<file path="src/rtl/i2c_line_conditioner_if.sv">
// ---------------------------------------------------------------------------
// i2c_line_conditioner_if
// Bundle between the raw open-drain I2C pins / protocol cores and the line
// conditioner.
//   slave  modport : the conditioner's view (pins and drive requests in,
//                    filtered lines, pin drive and event pulses out)
//   master modport : the driving side (pins, cores) feeding the conditioner
// Signals:
//   SDA_in, SCL_in          raw pin values
//   SDA_out_master/_slave   SDA drive requests, 0 = pull low, 1 = release
//   SCL_out_master/_slave   SCL drive requests (slave side = clock stretch)
//   master_active           master owns a transaction (arbitration check on)
//   timeout_cycles          SCL-low limit (used only in the timeout build)
//   SDA_out, SCL_out        registered pin drive, 0 = pull low
//   SDA_sync, SCL_sync      synchronised and glitch-filtered lines
//   start_det, stop_det     1-cycle START / STOP pulses
//   line_busy               bus held between START and STOP
//   arb_lost                1-cycle pulse, master lost arbitration
//   scl_timeout             1-cycle pulse, SCL held low too long
// ---------------------------------------------------------------------------
interface i2c_line_conditioner_if #(
    parameter int TIMEOUT_W = 16
);
    logic                 SDA_in;
    logic                 SCL_in;
    logic                 SDA_out_master;
    logic                 SDA_out_slave;
    logic                 SCL_out_master;
    logic                 SCL_out_slave;
    logic                 master_active;
    logic [TIMEOUT_W-1:0] timeout_cycles;
    logic                 SDA_out;
    logic                 SCL_out;
    logic                 SDA_sync;
    logic                 SCL_sync;
    logic                 start_det;
    logic                 stop_det;
    logic                 line_busy;
    logic                 arb_lost;
    logic                 scl_timeout;

    modport slave (
        input  SDA_in, SCL_in, SDA_out_master, SDA_out_slave,
               SCL_out_master, SCL_out_slave, master_active, timeout_cycles,
        output SDA_out, SCL_out, SDA_sync, SCL_sync, start_det, stop_det,
               line_busy, arb_lost, scl_timeout
    );

    modport master (
        output SDA_in, SCL_in, SDA_out_master, SDA_out_slave,
               SCL_out_master, SCL_out_slave, master_active, timeout_cycles,
        input  SDA_out, SCL_out, SDA_sync, SCL_sync, start_det, stop_det,
               line_busy, arb_lost, scl_timeout
    );
endinterface

</file>
<file path="src/rtl/i2c_line_conditioner.sv">
// ---------------------------------------------------------------------------
// i2c_line_conditioner
// Front end between the raw open-drain I2C pins and the master/slave cores:
//   - synchronises and glitch-filters SDA/SCL (SDA_sync/SCL_sync)
//   - detects START / STOP and tracks line_busy (IDLE/BUSY FSM)
//   - wire-ANDs master and slave drive requests into a registered pin drive
//   - flags lost arbitration
//   - optional SCL-stuck-low timeout, built only when the macro
//     I2C_SCL_TIMEOUT_EN is defined; otherwise scl_timeout is tied low and
//     timeout_cycles is ignored
// Ports:
//   clk    system clock
//   n_rst  asynchronous active-low reset
//   bus    i2c_line_conditioner_if.slave (pins, drive requests, outputs)
// Parameters:
//   SYNC_STAGES  metastability flops per line (>= 2)
//   FILTER_LEN   consecutive disagreeing samples before a filtered line flips
//   TIMEOUT_W    width of the SCL-low counter and of timeout_cycles
// ---------------------------------------------------------------------------
module i2c_line_conditioner #(
    parameter int SYNC_STAGES = 2,
    parameter int FILTER_LEN  = 3,
    parameter int TIMEOUT_W   = 16
) (
    input  logic                         clk,
    input  logic                         n_rst,
    i2c_line_conditioner_if.slave        bus
);

    localparam int CNT_W = (FILTER_LEN < 2) ? 1 : $clog2(FILTER_LEN + 1);
    // The counter flips the line on the FILTER_LEN-th mismatch, i.e. while
    // it still holds FILTER_LEN-1.
    localparam logic [CNT_W-1:0] CNT_LAST = CNT_W'(FILTER_LEN - 1);

    typedef enum logic [0:0] {
        ST_IDLE = 1'b0,
        ST_BUSY = 1'b1
    } state_t;

    // Line index 0 = SDA, 1 = SCL.
    logic [1:0] raw_s;
    logic [1:0] filt_q_s;   // current filtered value (SDA_sync/SCL_sync)
    logic [1:0] filt_d_s;   // filtered value after the coming edge

    assign raw_s = {bus.SCL_in, bus.SDA_in};

    generate
        for (genvar l = 0; l < 2; l++) begin : g_line
            logic [SYNC_STAGES-1:0] sync_q;
            logic                   filt_q;
            logic                   filt_d;
            logic [CNT_W-1:0]       cnt_q;
            logic [CNT_W-1:0]       cnt_d;

            // Metastability chain, shifted towards the MSB.
            always_ff @(posedge clk or negedge n_rst) begin
                if (!n_rst) begin
                    sync_q <= {SYNC_STAGES{1'b1}};
                end else begin
                    sync_q <= {sync_q[SYNC_STAGES-2:0], raw_s[l]};
                end
            end

            // Glitch filter: count consecutive disagreements, flip on the last one.
            always_comb begin
                filt_d = filt_q;
                cnt_d  = {CNT_W{1'b0}};
                if (sync_q[SYNC_STAGES-1] != filt_q) begin
                    if (cnt_q == CNT_LAST) begin
                        filt_d = ~filt_q;
                        cnt_d  = {CNT_W{1'b0}};
                    end else begin
                        cnt_d  = cnt_q + CNT_W'(1);
                    end
                end else begin
                    cnt_d = {CNT_W{1'b0}};
                end
            end

            // Filter state registers.
            always_ff @(posedge clk or negedge n_rst) begin
                if (!n_rst) begin
                    filt_q <= 1'b1;
                    cnt_q  <= {CNT_W{1'b0}};
                end else begin
                    filt_q <= filt_d;
                    cnt_q  <= cnt_d;
                end
            end

            assign filt_q_s[l] = filt_q;
            assign filt_d_s[l] = filt_d;
        end
    endgenerate

    // Conditions are evaluated on the value the filtered lines take at the
    // coming edge against their present value (the previous-cycle copy), so
    // the registered pulses line up with the SDA_sync/SCL_sync change.
    logic sda_new_s;
    logic scl_new_s;
    logic sda_prev_s;
    logic scl_prev_s;
    logic start_s;
    logic stop_s;
    logic scl_rise_s;
    logic arb_s;
    logic to_hit_s;

    state_t state_q;
    logic   sda_out_q;
    logic   scl_out_q;
    logic   start_det_q;
    logic   stop_det_q;
    logic   line_busy_q;
    logic   arb_lost_q;
    logic   scl_timeout_q;

    assign sda_new_s  = filt_d_s[0];
    assign scl_new_s  = filt_d_s[1];
    assign sda_prev_s = filt_q_s[0];
    assign scl_prev_s = filt_q_s[1];

    // SDA only counts as a condition while SCL is high on both samples,
    // which makes START and STOP mutually exclusive.
    assign start_s    = scl_new_s & scl_prev_s &  sda_prev_s & ~sda_new_s;
    assign stop_s     = scl_new_s & scl_prev_s & ~sda_prev_s &  sda_new_s;
    assign scl_rise_s = ~scl_prev_s & scl_new_s;

    // We released SDA but the bus reads low at the SCL rise: someone else won.
    assign arb_s = scl_rise_s & (state_q == ST_BUSY) & bus.master_active &
                   sda_out_q & ~sda_new_s;

`ifdef I2C_SCL_TIMEOUT_EN
    logic [TIMEOUT_W-1:0] to_cnt_q;
    logic [TIMEOUT_W-1:0] to_cnt_d;
    logic [TIMEOUT_W-1:0] to_inc_s;

    assign to_inc_s = to_cnt_q + TIMEOUT_W'(1);

    // SCL-low counter; the hit fires as the count reaches the limit.
    always_comb begin
        to_cnt_d = {TIMEOUT_W{1'b0}};
        to_hit_s = 1'b0;
        if ((state_q == ST_BUSY) && !scl_prev_s) begin
            if ((bus.timeout_cycles != {TIMEOUT_W{1'b0}}) &&
                (to_inc_s == bus.timeout_cycles)) begin
                to_hit_s = 1'b1;
                to_cnt_d = {TIMEOUT_W{1'b0}};
            end else begin
                to_cnt_d = to_inc_s;
            end
        end else begin
            to_cnt_d = {TIMEOUT_W{1'b0}};
        end
    end

    // SCL-low counter register.
    always_ff @(posedge clk or negedge n_rst) begin
        if (!n_rst) begin
            to_cnt_q <= {TIMEOUT_W{1'b0}};
        end else begin
            to_cnt_q <= to_cnt_d;
        end
    end
`else
    logic unused_timeout_s;

    assign to_hit_s         = 1'b0;
    assign unused_timeout_s = ^bus.timeout_cycles;
`endif

    // Bus-state FSM with registered condition and arbitration pulses.
    always_ff @(posedge clk or negedge n_rst) begin
        if (!n_rst) begin
            state_q       <= ST_IDLE;
            line_busy_q   <= 1'b0;
            start_det_q   <= 1'b0;
            stop_det_q    <= 1'b0;
            arb_lost_q    <= 1'b0;
            scl_timeout_q <= 1'b0;
        end else begin
            start_det_q   <= start_s;
            stop_det_q    <= stop_s;
            arb_lost_q    <= arb_s;
            scl_timeout_q <= to_hit_s;
            case (state_q)
                ST_IDLE: begin
                    if (start_s) begin
                        state_q     <= ST_BUSY;
                        line_busy_q <= 1'b1;
                    end else begin
                        state_q     <= ST_IDLE;
                        line_busy_q <= 1'b0;
                    end
                end
                ST_BUSY: begin
                    if (stop_s || to_hit_s) begin
                        state_q     <= ST_IDLE;
                        line_busy_q <= 1'b0;
                    end else begin
                        state_q     <= ST_BUSY;
                        line_busy_q <= 1'b1;
                    end
                end
                default: begin
                    state_q     <= ST_IDLE;
                    line_busy_q <= 1'b0;
                end
            endcase
        end
    end

    // Open-drain wire-AND of the drive requests, registered once.
    always_ff @(posedge clk or negedge n_rst) begin
        if (!n_rst) begin
            sda_out_q <= 1'b1;
            scl_out_q <= 1'b1;
        end else begin
            sda_out_q <= bus.SDA_out_master & bus.SDA_out_slave;
            scl_out_q <= bus.SCL_out_master & bus.SCL_out_slave;
        end
    end

    assign bus.SDA_out     = sda_out_q;
    assign bus.SCL_out     = scl_out_q;
    assign bus.SDA_sync    = filt_q_s[0];
    assign bus.SCL_sync    = filt_q_s[1];
    assign bus.start_det   = start_det_q;
    assign bus.stop_det    = stop_det_q;
    assign bus.line_busy   = line_busy_q;
    assign bus.arb_lost    = arb_lost_q;
    assign bus.scl_timeout = scl_timeout_q;

endmodule
</file>
<file path="src/flat_wrapper.sv">
// flat-port wrapper written by rule: the top's interface ports become plain ports
module i2c_line_conditioner_flat 
#(
    parameter int SYNC_STAGES = 2,
    parameter int FILTER_LEN  = 3,
    parameter int TIMEOUT_W   = 16
)
  (clk, n_rst, bus_SDA_in, bus_SCL_in, bus_SDA_out_master, bus_SDA_out_slave, bus_SCL_out_master, bus_SCL_out_slave, bus_master_active, bus_timeout_cycles, bus_SDA_out, bus_SCL_out, bus_SDA_sync, bus_SCL_sync, bus_start_det, bus_stop_det, bus_line_busy, bus_arb_lost, bus_scl_timeout);
  i2c_line_conditioner_if #(.TIMEOUT_W(TIMEOUT_W)) bus_i ();
  input  logic clk;
  input  logic n_rst;
  input wire logic [$bits(bus_i.SDA_in)-1:0] bus_SDA_in;
  input wire logic [$bits(bus_i.SCL_in)-1:0] bus_SCL_in;
  input wire logic [$bits(bus_i.SDA_out_master)-1:0] bus_SDA_out_master;
  input wire logic [$bits(bus_i.SDA_out_slave)-1:0] bus_SDA_out_slave;
  input wire logic [$bits(bus_i.SCL_out_master)-1:0] bus_SCL_out_master;
  input wire logic [$bits(bus_i.SCL_out_slave)-1:0] bus_SCL_out_slave;
  input wire logic [$bits(bus_i.master_active)-1:0] bus_master_active;
  input wire logic [$bits(bus_i.timeout_cycles)-1:0] bus_timeout_cycles;
  output wire logic [$bits(bus_i.SDA_out)-1:0] bus_SDA_out;
  output wire logic [$bits(bus_i.SCL_out)-1:0] bus_SCL_out;
  output wire logic [$bits(bus_i.SDA_sync)-1:0] bus_SDA_sync;
  output wire logic [$bits(bus_i.SCL_sync)-1:0] bus_SCL_sync;
  output wire logic [$bits(bus_i.start_det)-1:0] bus_start_det;
  output wire logic [$bits(bus_i.stop_det)-1:0] bus_stop_det;
  output wire logic [$bits(bus_i.line_busy)-1:0] bus_line_busy;
  output wire logic [$bits(bus_i.arb_lost)-1:0] bus_arb_lost;
  output wire logic [$bits(bus_i.scl_timeout)-1:0] bus_scl_timeout;
  assign bus_i.SDA_in = bus_SDA_in;
  assign bus_i.SCL_in = bus_SCL_in;
  assign bus_i.SDA_out_master = bus_SDA_out_master;
  assign bus_i.SDA_out_slave = bus_SDA_out_slave;
  assign bus_i.SCL_out_master = bus_SCL_out_master;
  assign bus_i.SCL_out_slave = bus_SCL_out_slave;
  assign bus_i.master_active = bus_master_active;
  assign bus_i.timeout_cycles = bus_timeout_cycles;
  assign bus_SDA_out = bus_i.SDA_out;
  assign bus_SCL_out = bus_i.SCL_out;
  assign bus_SDA_sync = bus_i.SDA_sync;
  assign bus_SCL_sync = bus_i.SCL_sync;
  assign bus_start_det = bus_i.start_det;
  assign bus_stop_det = bus_i.stop_det;
  assign bus_line_busy = bus_i.line_busy;
  assign bus_arb_lost = bus_i.arb_lost;
  assign bus_scl_timeout = bus_i.scl_timeout;
  i2c_line_conditioner #(.SYNC_STAGES(SYNC_STAGES), .FILTER_LEN(FILTER_LEN), .TIMEOUT_W(TIMEOUT_W)) u_core (.clk(clk), .n_rst(n_rst), .bus(bus_i));
endmodule
</file>
<file path="config.mk">
export PLATFORM = asap7
export DESIGN_NAME = i2c_line_conditioner_flat
export DESIGN_NICKNAME = d
export VERILOG_FILES = /design/src/rtl/i2c_line_conditioner_if.sv /design/src/rtl/i2c_line_conditioner.sv /design/src/flat_wrapper.sv
export SDC_FILE = /design/constraint.sdc
export NUM_CORES = 1
export LEC_CHECK = 0
export BUFFER_PORTS_ARGS = -buffer_cell BUFx2_ASAP7_75t_R
export CORE_MARGIN = 2
export CORE_UTILIZATION = 50
export CORNER = BC
export CTS_CLUSTER_SIZE = 30
export DETAILED_ROUTE_END_ITERATION = 6
export PLACE_DENSITY = 0.91
export SLEW_MARGIN = 20
export SYNTH_ARGS = -nofsm -noshare
export SYNTH_HDL_FRONTEND = slang
export SYNTH_SLANG_ARGS = --single-unit
</file>
<file path="constraint.sdc">
# times in ps, capacitances in fF
create_clock -name clk -period 320 [get_ports clk]
set_input_delay 96 -clock clk [delete_from_list [all_inputs] [get_ports clk]]
set_output_delay 96 -clock clk [all_outputs]
set_load 1 [all_outputs]
</file>
==> results summary, run 1 <==
The insertion delay to the later sink of the worst-skew pair came out at approximately 32 ps. The kind of critical path is flip-flop to output pin. The area enclosed by the die boundary came out at 70.11 sq um.

The signal on the critical path passes through INVx1 -> BUFx2. The critical path's largest stage delay came out at about 57 ps. The initial core utilization came out at 0.5466. In this run the critical register-to-register path is captured at u_core.bus.arb_lost$_DFF_PN0_. The number of synthesized register bits is 16. At the end of routability-driven placement, the weighted congestion stood at between 0.4 and 0.5. The core region area is around 17 sq um. For this run, design rule violations remaining after detail routing come to 0. The count of buffers added on input and output ports is 16. In this run the count of I/O pins placed on the die edge is 34. The worst endpoint data arrival time is between 100 and 150 ps.

STA classifies the critical path endpoint as an output pin. Among all stages on the critical path, the largest delay is contributed by DFFASRHQNx1_ASAP7_75t_R. The share of the Yosys chip area taken by registers is 0.6341.

The share of the synthesized area in compound gates (AO/OA/AOI/OAI) was 0.07165. The number of detailed-routing iterations run before antenna repair came out at 2. The number of placed instances, taps included, is between 100 and 150.

For this run, the number of Yosys warnings is 1. The number of buffers created by CTS is 3. The post-route antenna net violation count came out at 0.

The post-detailed-route via-to-cell ratio is between 4 and 5. Along the worst hold path, the cell count comes to 1. The post-synth design cell area is ~9.6 sq um. In this run the static leakage power is roughly 5.4 nW. The startpoint identified for the worst register-to-register timing path is u_core.g_line[0].cnt_q[1]$_DFF_PN0_. Summing over every cut layer, the via total after detailed routing is roughly 610. Once layout is complete, the utilization of the core stands at 0.7192. The number of fill cells in the layout is around 90. The share of the clock period used by the worst path is 0.6592. The number of endpoints failing setup at the final stage is 0. Setup repair after global routing left no endpoint under its margin.

The adder-cell share of the synthesized area came out at 0. The global-route wire length before repair is 258 um. By area, the combinational part of the netlist is dominated by simple AND/OR/NAND/NOR gates.

The flip-flop and latch area came out at between 6 and 7 sq um. The tightest min-delay check is of the flip-flop to flip-flop type. The number of antenna diodes is 0.

The achievable clock frequency is about 4.7 GHz. Buffers inserted to repair hold after CTS numbered 0. The most common cell after layout, fill and taps aside is BUFx2_ASAP7_75t_R. The clock passes through at most 2 buffers. From left edge to right edge, the die measures ~8.4 um. Buffers added to address setup during post-CTS repair amount to 0. In this run the most critical hold path is launched from u_core.g_line[0].sync_q[0]$_DFF_PN1_. The overflow left after global routing came out at 0. The data required time at the worst endpoint is around 220 ps. The post-cts sizing count came out at 0. Relative to the synthesized area, the layout overhead comes to 31.56%. The parity-gate share of the synthesized area counting xor and xnor cells is 0.01677. In the final layout, the share of cells above drive strength 1 is 0.3617. The routed design has approximately 150 um of wire. The placed cell area came out at ~12 sq um. The cell count of the worst reg-to-reg path came out at 4. A synthesized cell averages around 0.16 sq um. The CTS tree is done. The hold violation total from the final report came out at 0. The synthesized design spends more area on one cell type than any other, namely DFFASRHQNx1_ASAP7_75t_R. The transition time at the pin with the least slew margin came out at between 50 and 60 ps. In the post-synthesis netlist, the biggest area contributors are DFFASRHQNx1_ASAP7_75t_R 63%, INVx1_ASAP7_75t_R 6.9%, AND2x2_ASAP7_75t_R 5.5%.

The run finished with clean final reports. The sum of net half-perimeters after detailed placement came out at around 130 um. The maximum number of pins on one net before global-route repair came out at 17. After the last flow step, the layout net total stands at 120. The clock input transition at the sequential cells of the worst setup and hold paths came out at between 20 and 25 ps. The launching instance or port of the critical path is u_core.bus.SCL_sync$_DFF_PN1_. On the critical path the largest part of the delay comes from flip-flops.

Dividing the detail-routed wire length by the instance count gives around 1.2 um. The worst setup skew after layout came out at roughly 2.2 ps. Of the total synthesized cell area, the portion taken by AND, OR, NAND and NOR gates is 0.1860.

In the synthesized netlist, the number of instances is 60. The final-report max-slew violation count came out at 0. The count of cell types in the netlist came out at 21. The worst pin sits at a relative slew slack of 0.8192. In this run the number of H-tree levels came out at 1. The cell area after layout is ~13 sq um. The non-filler instance count after layout came out at about 120.

The count of standard-cell rows came out at 15. The worst hold slack after final layout came out at ~30 ps. The root cell of the clock tree is BUFx2_ASAP7_75t_R. The worst hold path terminates at u_core.g_line[0].sync_q[1]$_DFF_PN1_. The power density of the placed cells is 17130 nW/um^2. The sum of negative setup slack came out at 0 ps. The sum of buffers and inverters on the critical path came out at 2. The reg2reg setup slack is between 150 and 200 ps. Summing all multi-input logic gate instances after layout gives approximately 2.6 sq um. Measured along the y axis, the die boundary spans between 8 and 9 um.

Along the worst path, the maximum fanout reaches 6. The TritonCTS sink count came out at 16. The number of global-route vias before repair came out at 604. Counting I/O delays and the setup requirement, the final critical path takes about 210 ps. The area fraction of the dominant cell type after synthesis is 0.6341.

VDD sags by at most roughly 4.6 mV. The total of max-cap violations came out at 0. In the global route stage, overall resource usage came out at 0.02989. The library cells used most frequently in the layout, excluding fill and tap cells, are 19 x BUFx2_ASAP7_75t_R, 16 x DFFASRHQNx1_ASAP7_75t_R, 16 x TIEHIx1_ASAP7_75t_R. The kind of launch point of the worst setup path is a flip-flop. The detailed router finished its first iteration with 24 violations.
[synthesized netlist by cell type]
master	number
TIEHIx1_ASAP7_75t_R	1
INVx2_ASAP7_75t_R	1
AO21x1_ASAP7_75t_R	1
INVx1_ASAP7_75t_R	15
OR3x1_ASAP7_75t_R	2
NOR2x1_ASAP7_75t_R	1
OA21x2_ASAP7_75t_R	1
BUFx2_ASAP7_75t_R	1
AND4x1_ASAP7_75t_R	1
AND2x2_ASAP7_75t_R	6
AND3x4_ASAP7_75t_R	1
OA211x2_ASAP7_75t_R	2
AO22x2_ASAP7_75t_R	1
XOR2x2_ASAP7_75t_R	1
TIELOx1_ASAP7_75t_R	1
NAND2x1_ASAP7_75t_R	1
NOR2x2_ASAP7_75t_R	1
AND3x1_ASAP7_75t_R	4
OR4x1_ASAP7_75t_R	1
OAI21x1_ASAP7_75t_R	1
DFFASRHQNx1_ASAP7_75t_R	16
[metrics by stage]
stage               worst slack (ps)   power, W
finish                         109.1  0.0002156
global route                   104.4  0.0002228
CTS                            108.3  0.0002162
detailed placement             146.6  0.0001675
global placement               147.0  0.0001653
floorplan                      162.4  0.0001503
[worst max path at each step]
stage                        end  cells after the start
floorplan           bus_SCL_sync                      1
global placement    bus_SCL_sync                      2
detailed placement  bus_SCL_sync                      2
CTS                 bus_SCL_sync                      2
global route        bus_SCL_sync                      2
finish              bus_SCL_sync                      2
[power breakdown]
group          internal (W)  switching, W  total [W]
clock             0.0000267     0.0000234  0.0000501
sequential        0.0000813     0.0000166  0.0000978
combinational     0.0000349     0.0000327  0.0000676
[layout make-up]
type / count / area share
tap: 30 / 0.06953
multi-input combinational: 25 / 0.2086
inverter: 16 / 0.05678
tie: 17 / 0.05910
timing repair buffer: 16 / 0.09270
sequential: 16 / 0.4820
clock buffer: 4 / 0.03129
[routing by layer]
layer / wire (um) / global-route usage / share of wire / vias to the layer above
M5: 8 / 0.01567 / 0.052 / 0
M6: 0 / 0 / 0 / 0
M1: - / - / - / 231
M4: 19 / 0.02202 / 0.12 / 12
M7: 0 / 0 / 0 / -
M3: 77 / 0.06004 / 0.50 / 37
M2: 48 / 0.04950 / 0.31 / 331
[state kept, by name, indices dropped and copies added, names as in the netlist]
signal	count
u_core.g_line.sync_q	4
u_core.bus.SDA_sync	1
u_core.bus.arb_lost	1
u_core.bus.SDA_out	1
u_core.bus.start_det	1
u_core.state_q	1
u_core.bus.SCL_sync	1
u_core.g_line.cnt_q	4
u_core.bus.SCL_out	1
u_core.bus.stop_det	1
[logic make-up (layout without fill, tap and decap cells)]
family                    count (synthesis)  after routing
AOI/OAI and AO/OA                         6              6
xor gates and xnor gates                  1              1
buffers and inverters                    17             36
DFF                                      16             16
other                                     2             17
and+or+nand+nor                          18             18
(Power assumes the default switching activity.)
==> run 2, diff against run 1 <==
--- a/config.mk
+++ b/config.mk
@@ -7,11 +7,11 @@
 export LEC_CHECK = 0
 export BUFFER_PORTS_ARGS = -buffer_cell BUFx2_ASAP7_75t_R
 export CORE_MARGIN = 2
-export CORE_UTILIZATION = 50
+export CORE_UTILIZATION = 46
 export CORNER = BC
 export CTS_CLUSTER_SIZE = 30
 export DETAILED_ROUTE_END_ITERATION = 6
-export PLACE_DENSITY = 0.91
+export PLACE_DENSITY = 0.85
 export SLEW_MARGIN = 20
 export SYNTH_ARGS = -nofsm -noshare
 export SYNTH_HDL_FRONTEND = slang
==> constraint.sdc (replaced) <==
# times in ps, capacitances in fF
create_clock -name clk -period 220 [get_ports clk]
set_input_delay 66 -clock clk [delete_from_list [all_inputs] [get_ports clk]]
set_output_delay 66 -clock clk [all_outputs]
set_load 1 [all_outputs]
==> results summary, run 2 (synthesized netlist as in run 1, its figures left out) <==
The post-route antenna net violation count came out at 0 (unchanged). The hold violation total from the final report is 0 (unchanged). The global-route wire length before repair was 258 um (unchanged). The library cell used most frequently in the layout, excluding fill and tap cells, is BUFx2_ASAP7_75t_R. The number of DRC markers after the initial detailed-route iteration came out at 9 (-63%). The net switching power came to 0.0001043 W (+43%).

The share of the clock period used by the worst path is 0.8223. The number of detailed-routing iterations run before antenna repair came out at 2 (unchanged). The TritonCTS sink count came to 16 (unchanged).

The part of the power in the clock network is 0.231 (about the same). The clock input transition at the sequential cells of the worst setup and hold paths is 20 ps (about the same). The worst setup skew after layout is 2.020 ps (-0.1424 ps). The combinational fraction of design power came out at 0.312 (-0.002).

The sum of buffers and inverters on the critical path is 2 (unchanged). The placer's final routability congestion estimate was 0.4823 (-1.4%). The initial core utilization was 0.4940 (-0.05268). The maximum number of pins on one net before global-route repair is 17 (unchanged).

The post-cts sizing count came out at 0 (unchanged). Compared with the post-synthesis result, the final layout area differs by 32.17%. The final wirelength is 150 um (-2.0%). The power density of the placed cells came out at 24690 nW/um^2 (+44%).

The via count of the routed design is 589 (-3.6%). The run finished with clean final reports. Setup repair after global routing left no endpoint under its margin. The number of remaining DRC errors came out at 0 (unchanged). The x dimension of the die is 8.559 um (+2.2%). The sum of net half-perimeters after detailed placement is 131.3 um (-0.15%). The die height is 8.559 um (+2.2%).

The count of standard-cell rows came out at 16 (+1). The transition time at the pin with the least slew margin came out at 59.74 ps (+1.896 ps). The type of the worst min-delay path is input port to flip-flop. For hold timing, the worst endpoint is u_core.g_line[1].sync_q[0]$_DFF_PN1_. The post-placement cell count is 122 (+1.7%). The part of the power in registers is 0.457 (+0.003). TritonCTS built the clock tree.

The CTS H-tree depth came out at 1 (unchanged). The critical path's largest stage delay is 57 ps (about the same). The number of antenna diodes is 0 (unchanged). In this run the most critical hold path is launched from bus_SCL_in. STA classifies the critical path endpoint as an output pin. The average routed wire per standard cell is 1.190 um (-3.5%). The worst endpoint data arrival time is 115 ps (about the same). The number of endpoints failing setup at the final stage is 0 (unchanged). The total of max-cap violations came out at 0 (unchanged). The buffer depth of the longest clock path was 2 (unchanged). The worst flop-to-flop path endpoint is u_core.bus.arb_lost$_DFF_PN0_. The worst setup timing slack at the placement stage is 76.04 ps (-70.52 ps). The total setup buffers inserted after CTS is 0 (unchanged). The tree is rooted in a BUFx2_ASAP7_75t_R. The cell class contributing the biggest share of worst-path delay is flip-flops.

The final critical-path required period came out at roughly 180 ps. The cell count of the worst reg-to-reg path is 4 (unchanged). The biggest fanout along the worst timing path came out at 6 (unchanged). The sum of negative setup slack is 0 ps (unchanged). The achievable clock frequency is 5.528 GHz. In this run the critical register-to-register path is launched from u_core.g_line[0].cnt_q[1]$_DFF_PN0_. The insertion delay to the later sink of the worst-skew pair is 31 ps (about the same). The cell with the largest stage delay on the worst path is DFFASRHQNx1_ASAP7_75t_R.

The reg2reg setup slack was 88 ps (-97 ps). The final-report max-slew violation count is 0 (unchanged). The core region area came to 19.36 sq um (+11%). The area enclosed by the die boundary came out at 73.26 sq um (+4.5%). The count of nets after finishing is 120 (unchanged).

The non-filler instance count after layout came out at 126 (+1.6%). The global router's overall resource usage came out at 0.02763 (-0.002259). The data required time at the worst endpoint came out at 154 ps (-70 ps).

The total leakage power came out at 5.355 nW (unchanged). The slack of the critical path is 39.10 ps (-69.95 ps). The post-detailed-route via-to-cell ratio was 4.675 (-5.1%). The total of hold buffers inserted after clock tree synthesis came to 0 (unchanged). The overflow left after global routing is 0 (unchanged).

The worst setup path is launched from a flip-flop. The total I/O pin count came out at 34 (unchanged). The number of buffers created by CTS came out at 3 (unchanged). The number of global-route vias before repair is 589 (-2.5%).

The signal on the critical path passes through INVx1 -> BUFx2. The fraction of final layout cells sized beyond drive strength 1 is 0.3617 (unchanged). The cell-internal power is 0.0002077 W (+45%).

The number of logic stages on the critical path including buffering is 2 (unchanged). The number of port buffers is 16 (unchanged). The top cell types in the final layout, fill and taps aside, are 19 x BUFx2_ASAP7_75t_R, 16 x DFFASRHQNx1_ASAP7_75t_R, 16 x TIEHIx1_ASAP7_75t_R. The maximum vdd drop came out at 8.251 mV (+80%). In the final layout, the registers with the most flip-flops are u_core.g_line.cnt_q x4, u_core.g_line.sync_q x4.

The relative max-transition margin came out at 0.8133 (-0.005924). The worst setup path is of the flip-flop to output pin kind. The fraction of power spent switching nets came out at 0.3343 (-0.002996).

The launching instance or port of the critical path is u_core.bus.SCL_sync$_DFF_PN1_. The hold path depth came out at 1 (unchanged).
==> run 2: stage by stage <==
| step | utilization | power [W] | hold WS (ps) | instance area (sq um) |
|---|---|---|---|---|
| after global placement | 0.6325 | 0.0002404 | 31.01 | 12.25 |
| after floorplan | - | 0.0002186 | 30.83 | 10.22 |
| after detailed placement | 0.6325 | 0.0002439 | 31.80 | 12.25 |
| final | 0.6529 | 0.0003121 | 30.77 | 12.64 |
| after CTS | 0.6529 | 0.0003147 | 30.04 | 12.64 |
| after global routing | 0.6529 | 0.0003241 | 29.00 | 12.64 |
==> run 2: worst reg2reg max path, stage by stage, from the launching register on <==
cell and delay, ps:
DFFASRHQNx1_ASAP7_75t_R 52, INVx1_ASAP7_75t_R 15, AND3x1_ASAP7_75t_R 20, AO21x1_ASAP7_75t_R 14, AND3x1_ASAP7_75t_R 19
==> run 2: routing by layer <==
layer,share of wire,routed length (um),up-vias,GRT usage
M5,0.040,6,0,0.01258
M2,0.33,50,311,0.04995
M6,0,0,0,0
M1,-,-,231,-
M4,0.13,20,10,0.02053
M7,0,0,-,0
M3,0.49,74,37,0.05285
==> run 2: layout make-up <==
class | count | area (sq um)
inverter | 16 | 0.7144
tie | 17 | 0.7436
tap | 32 | 0.9331
multi-input combinational | 25 | 2.624
fill | 110 | 6.721
clock buffer | 4 | 0.3937
sequential | 16 | 6.065
timing repair buffer | 16 | 1.166
==> run 2: worst max path at each step <==
stage                        end  slack (ps)
floorplan           bus_SCL_sync          92
global placement    bus_SCL_sync          77
detailed placement  bus_SCL_sync          76
CTS                 bus_SCL_sync          38
global route        bus_SCL_sync          33
finish              bus_SCL_sync          39
==> run 2: power groups by stage <==
stage | Sequential (W) | Clock, W | Combinational [W]
after floorplan | 0.000142 | 0 | 0.0000765
after global placement | 0.000144 | 0 | 0.0000963
after detailed placement | 0.000146 | 0 | 0.0000983
after CTS | 0.000143 | 0.0000735 | 0.0000986
after global routing | 0.000144 | 0.0000770 | 0.000103
final | 0.000143 | 0.0000721 | 0.0000974
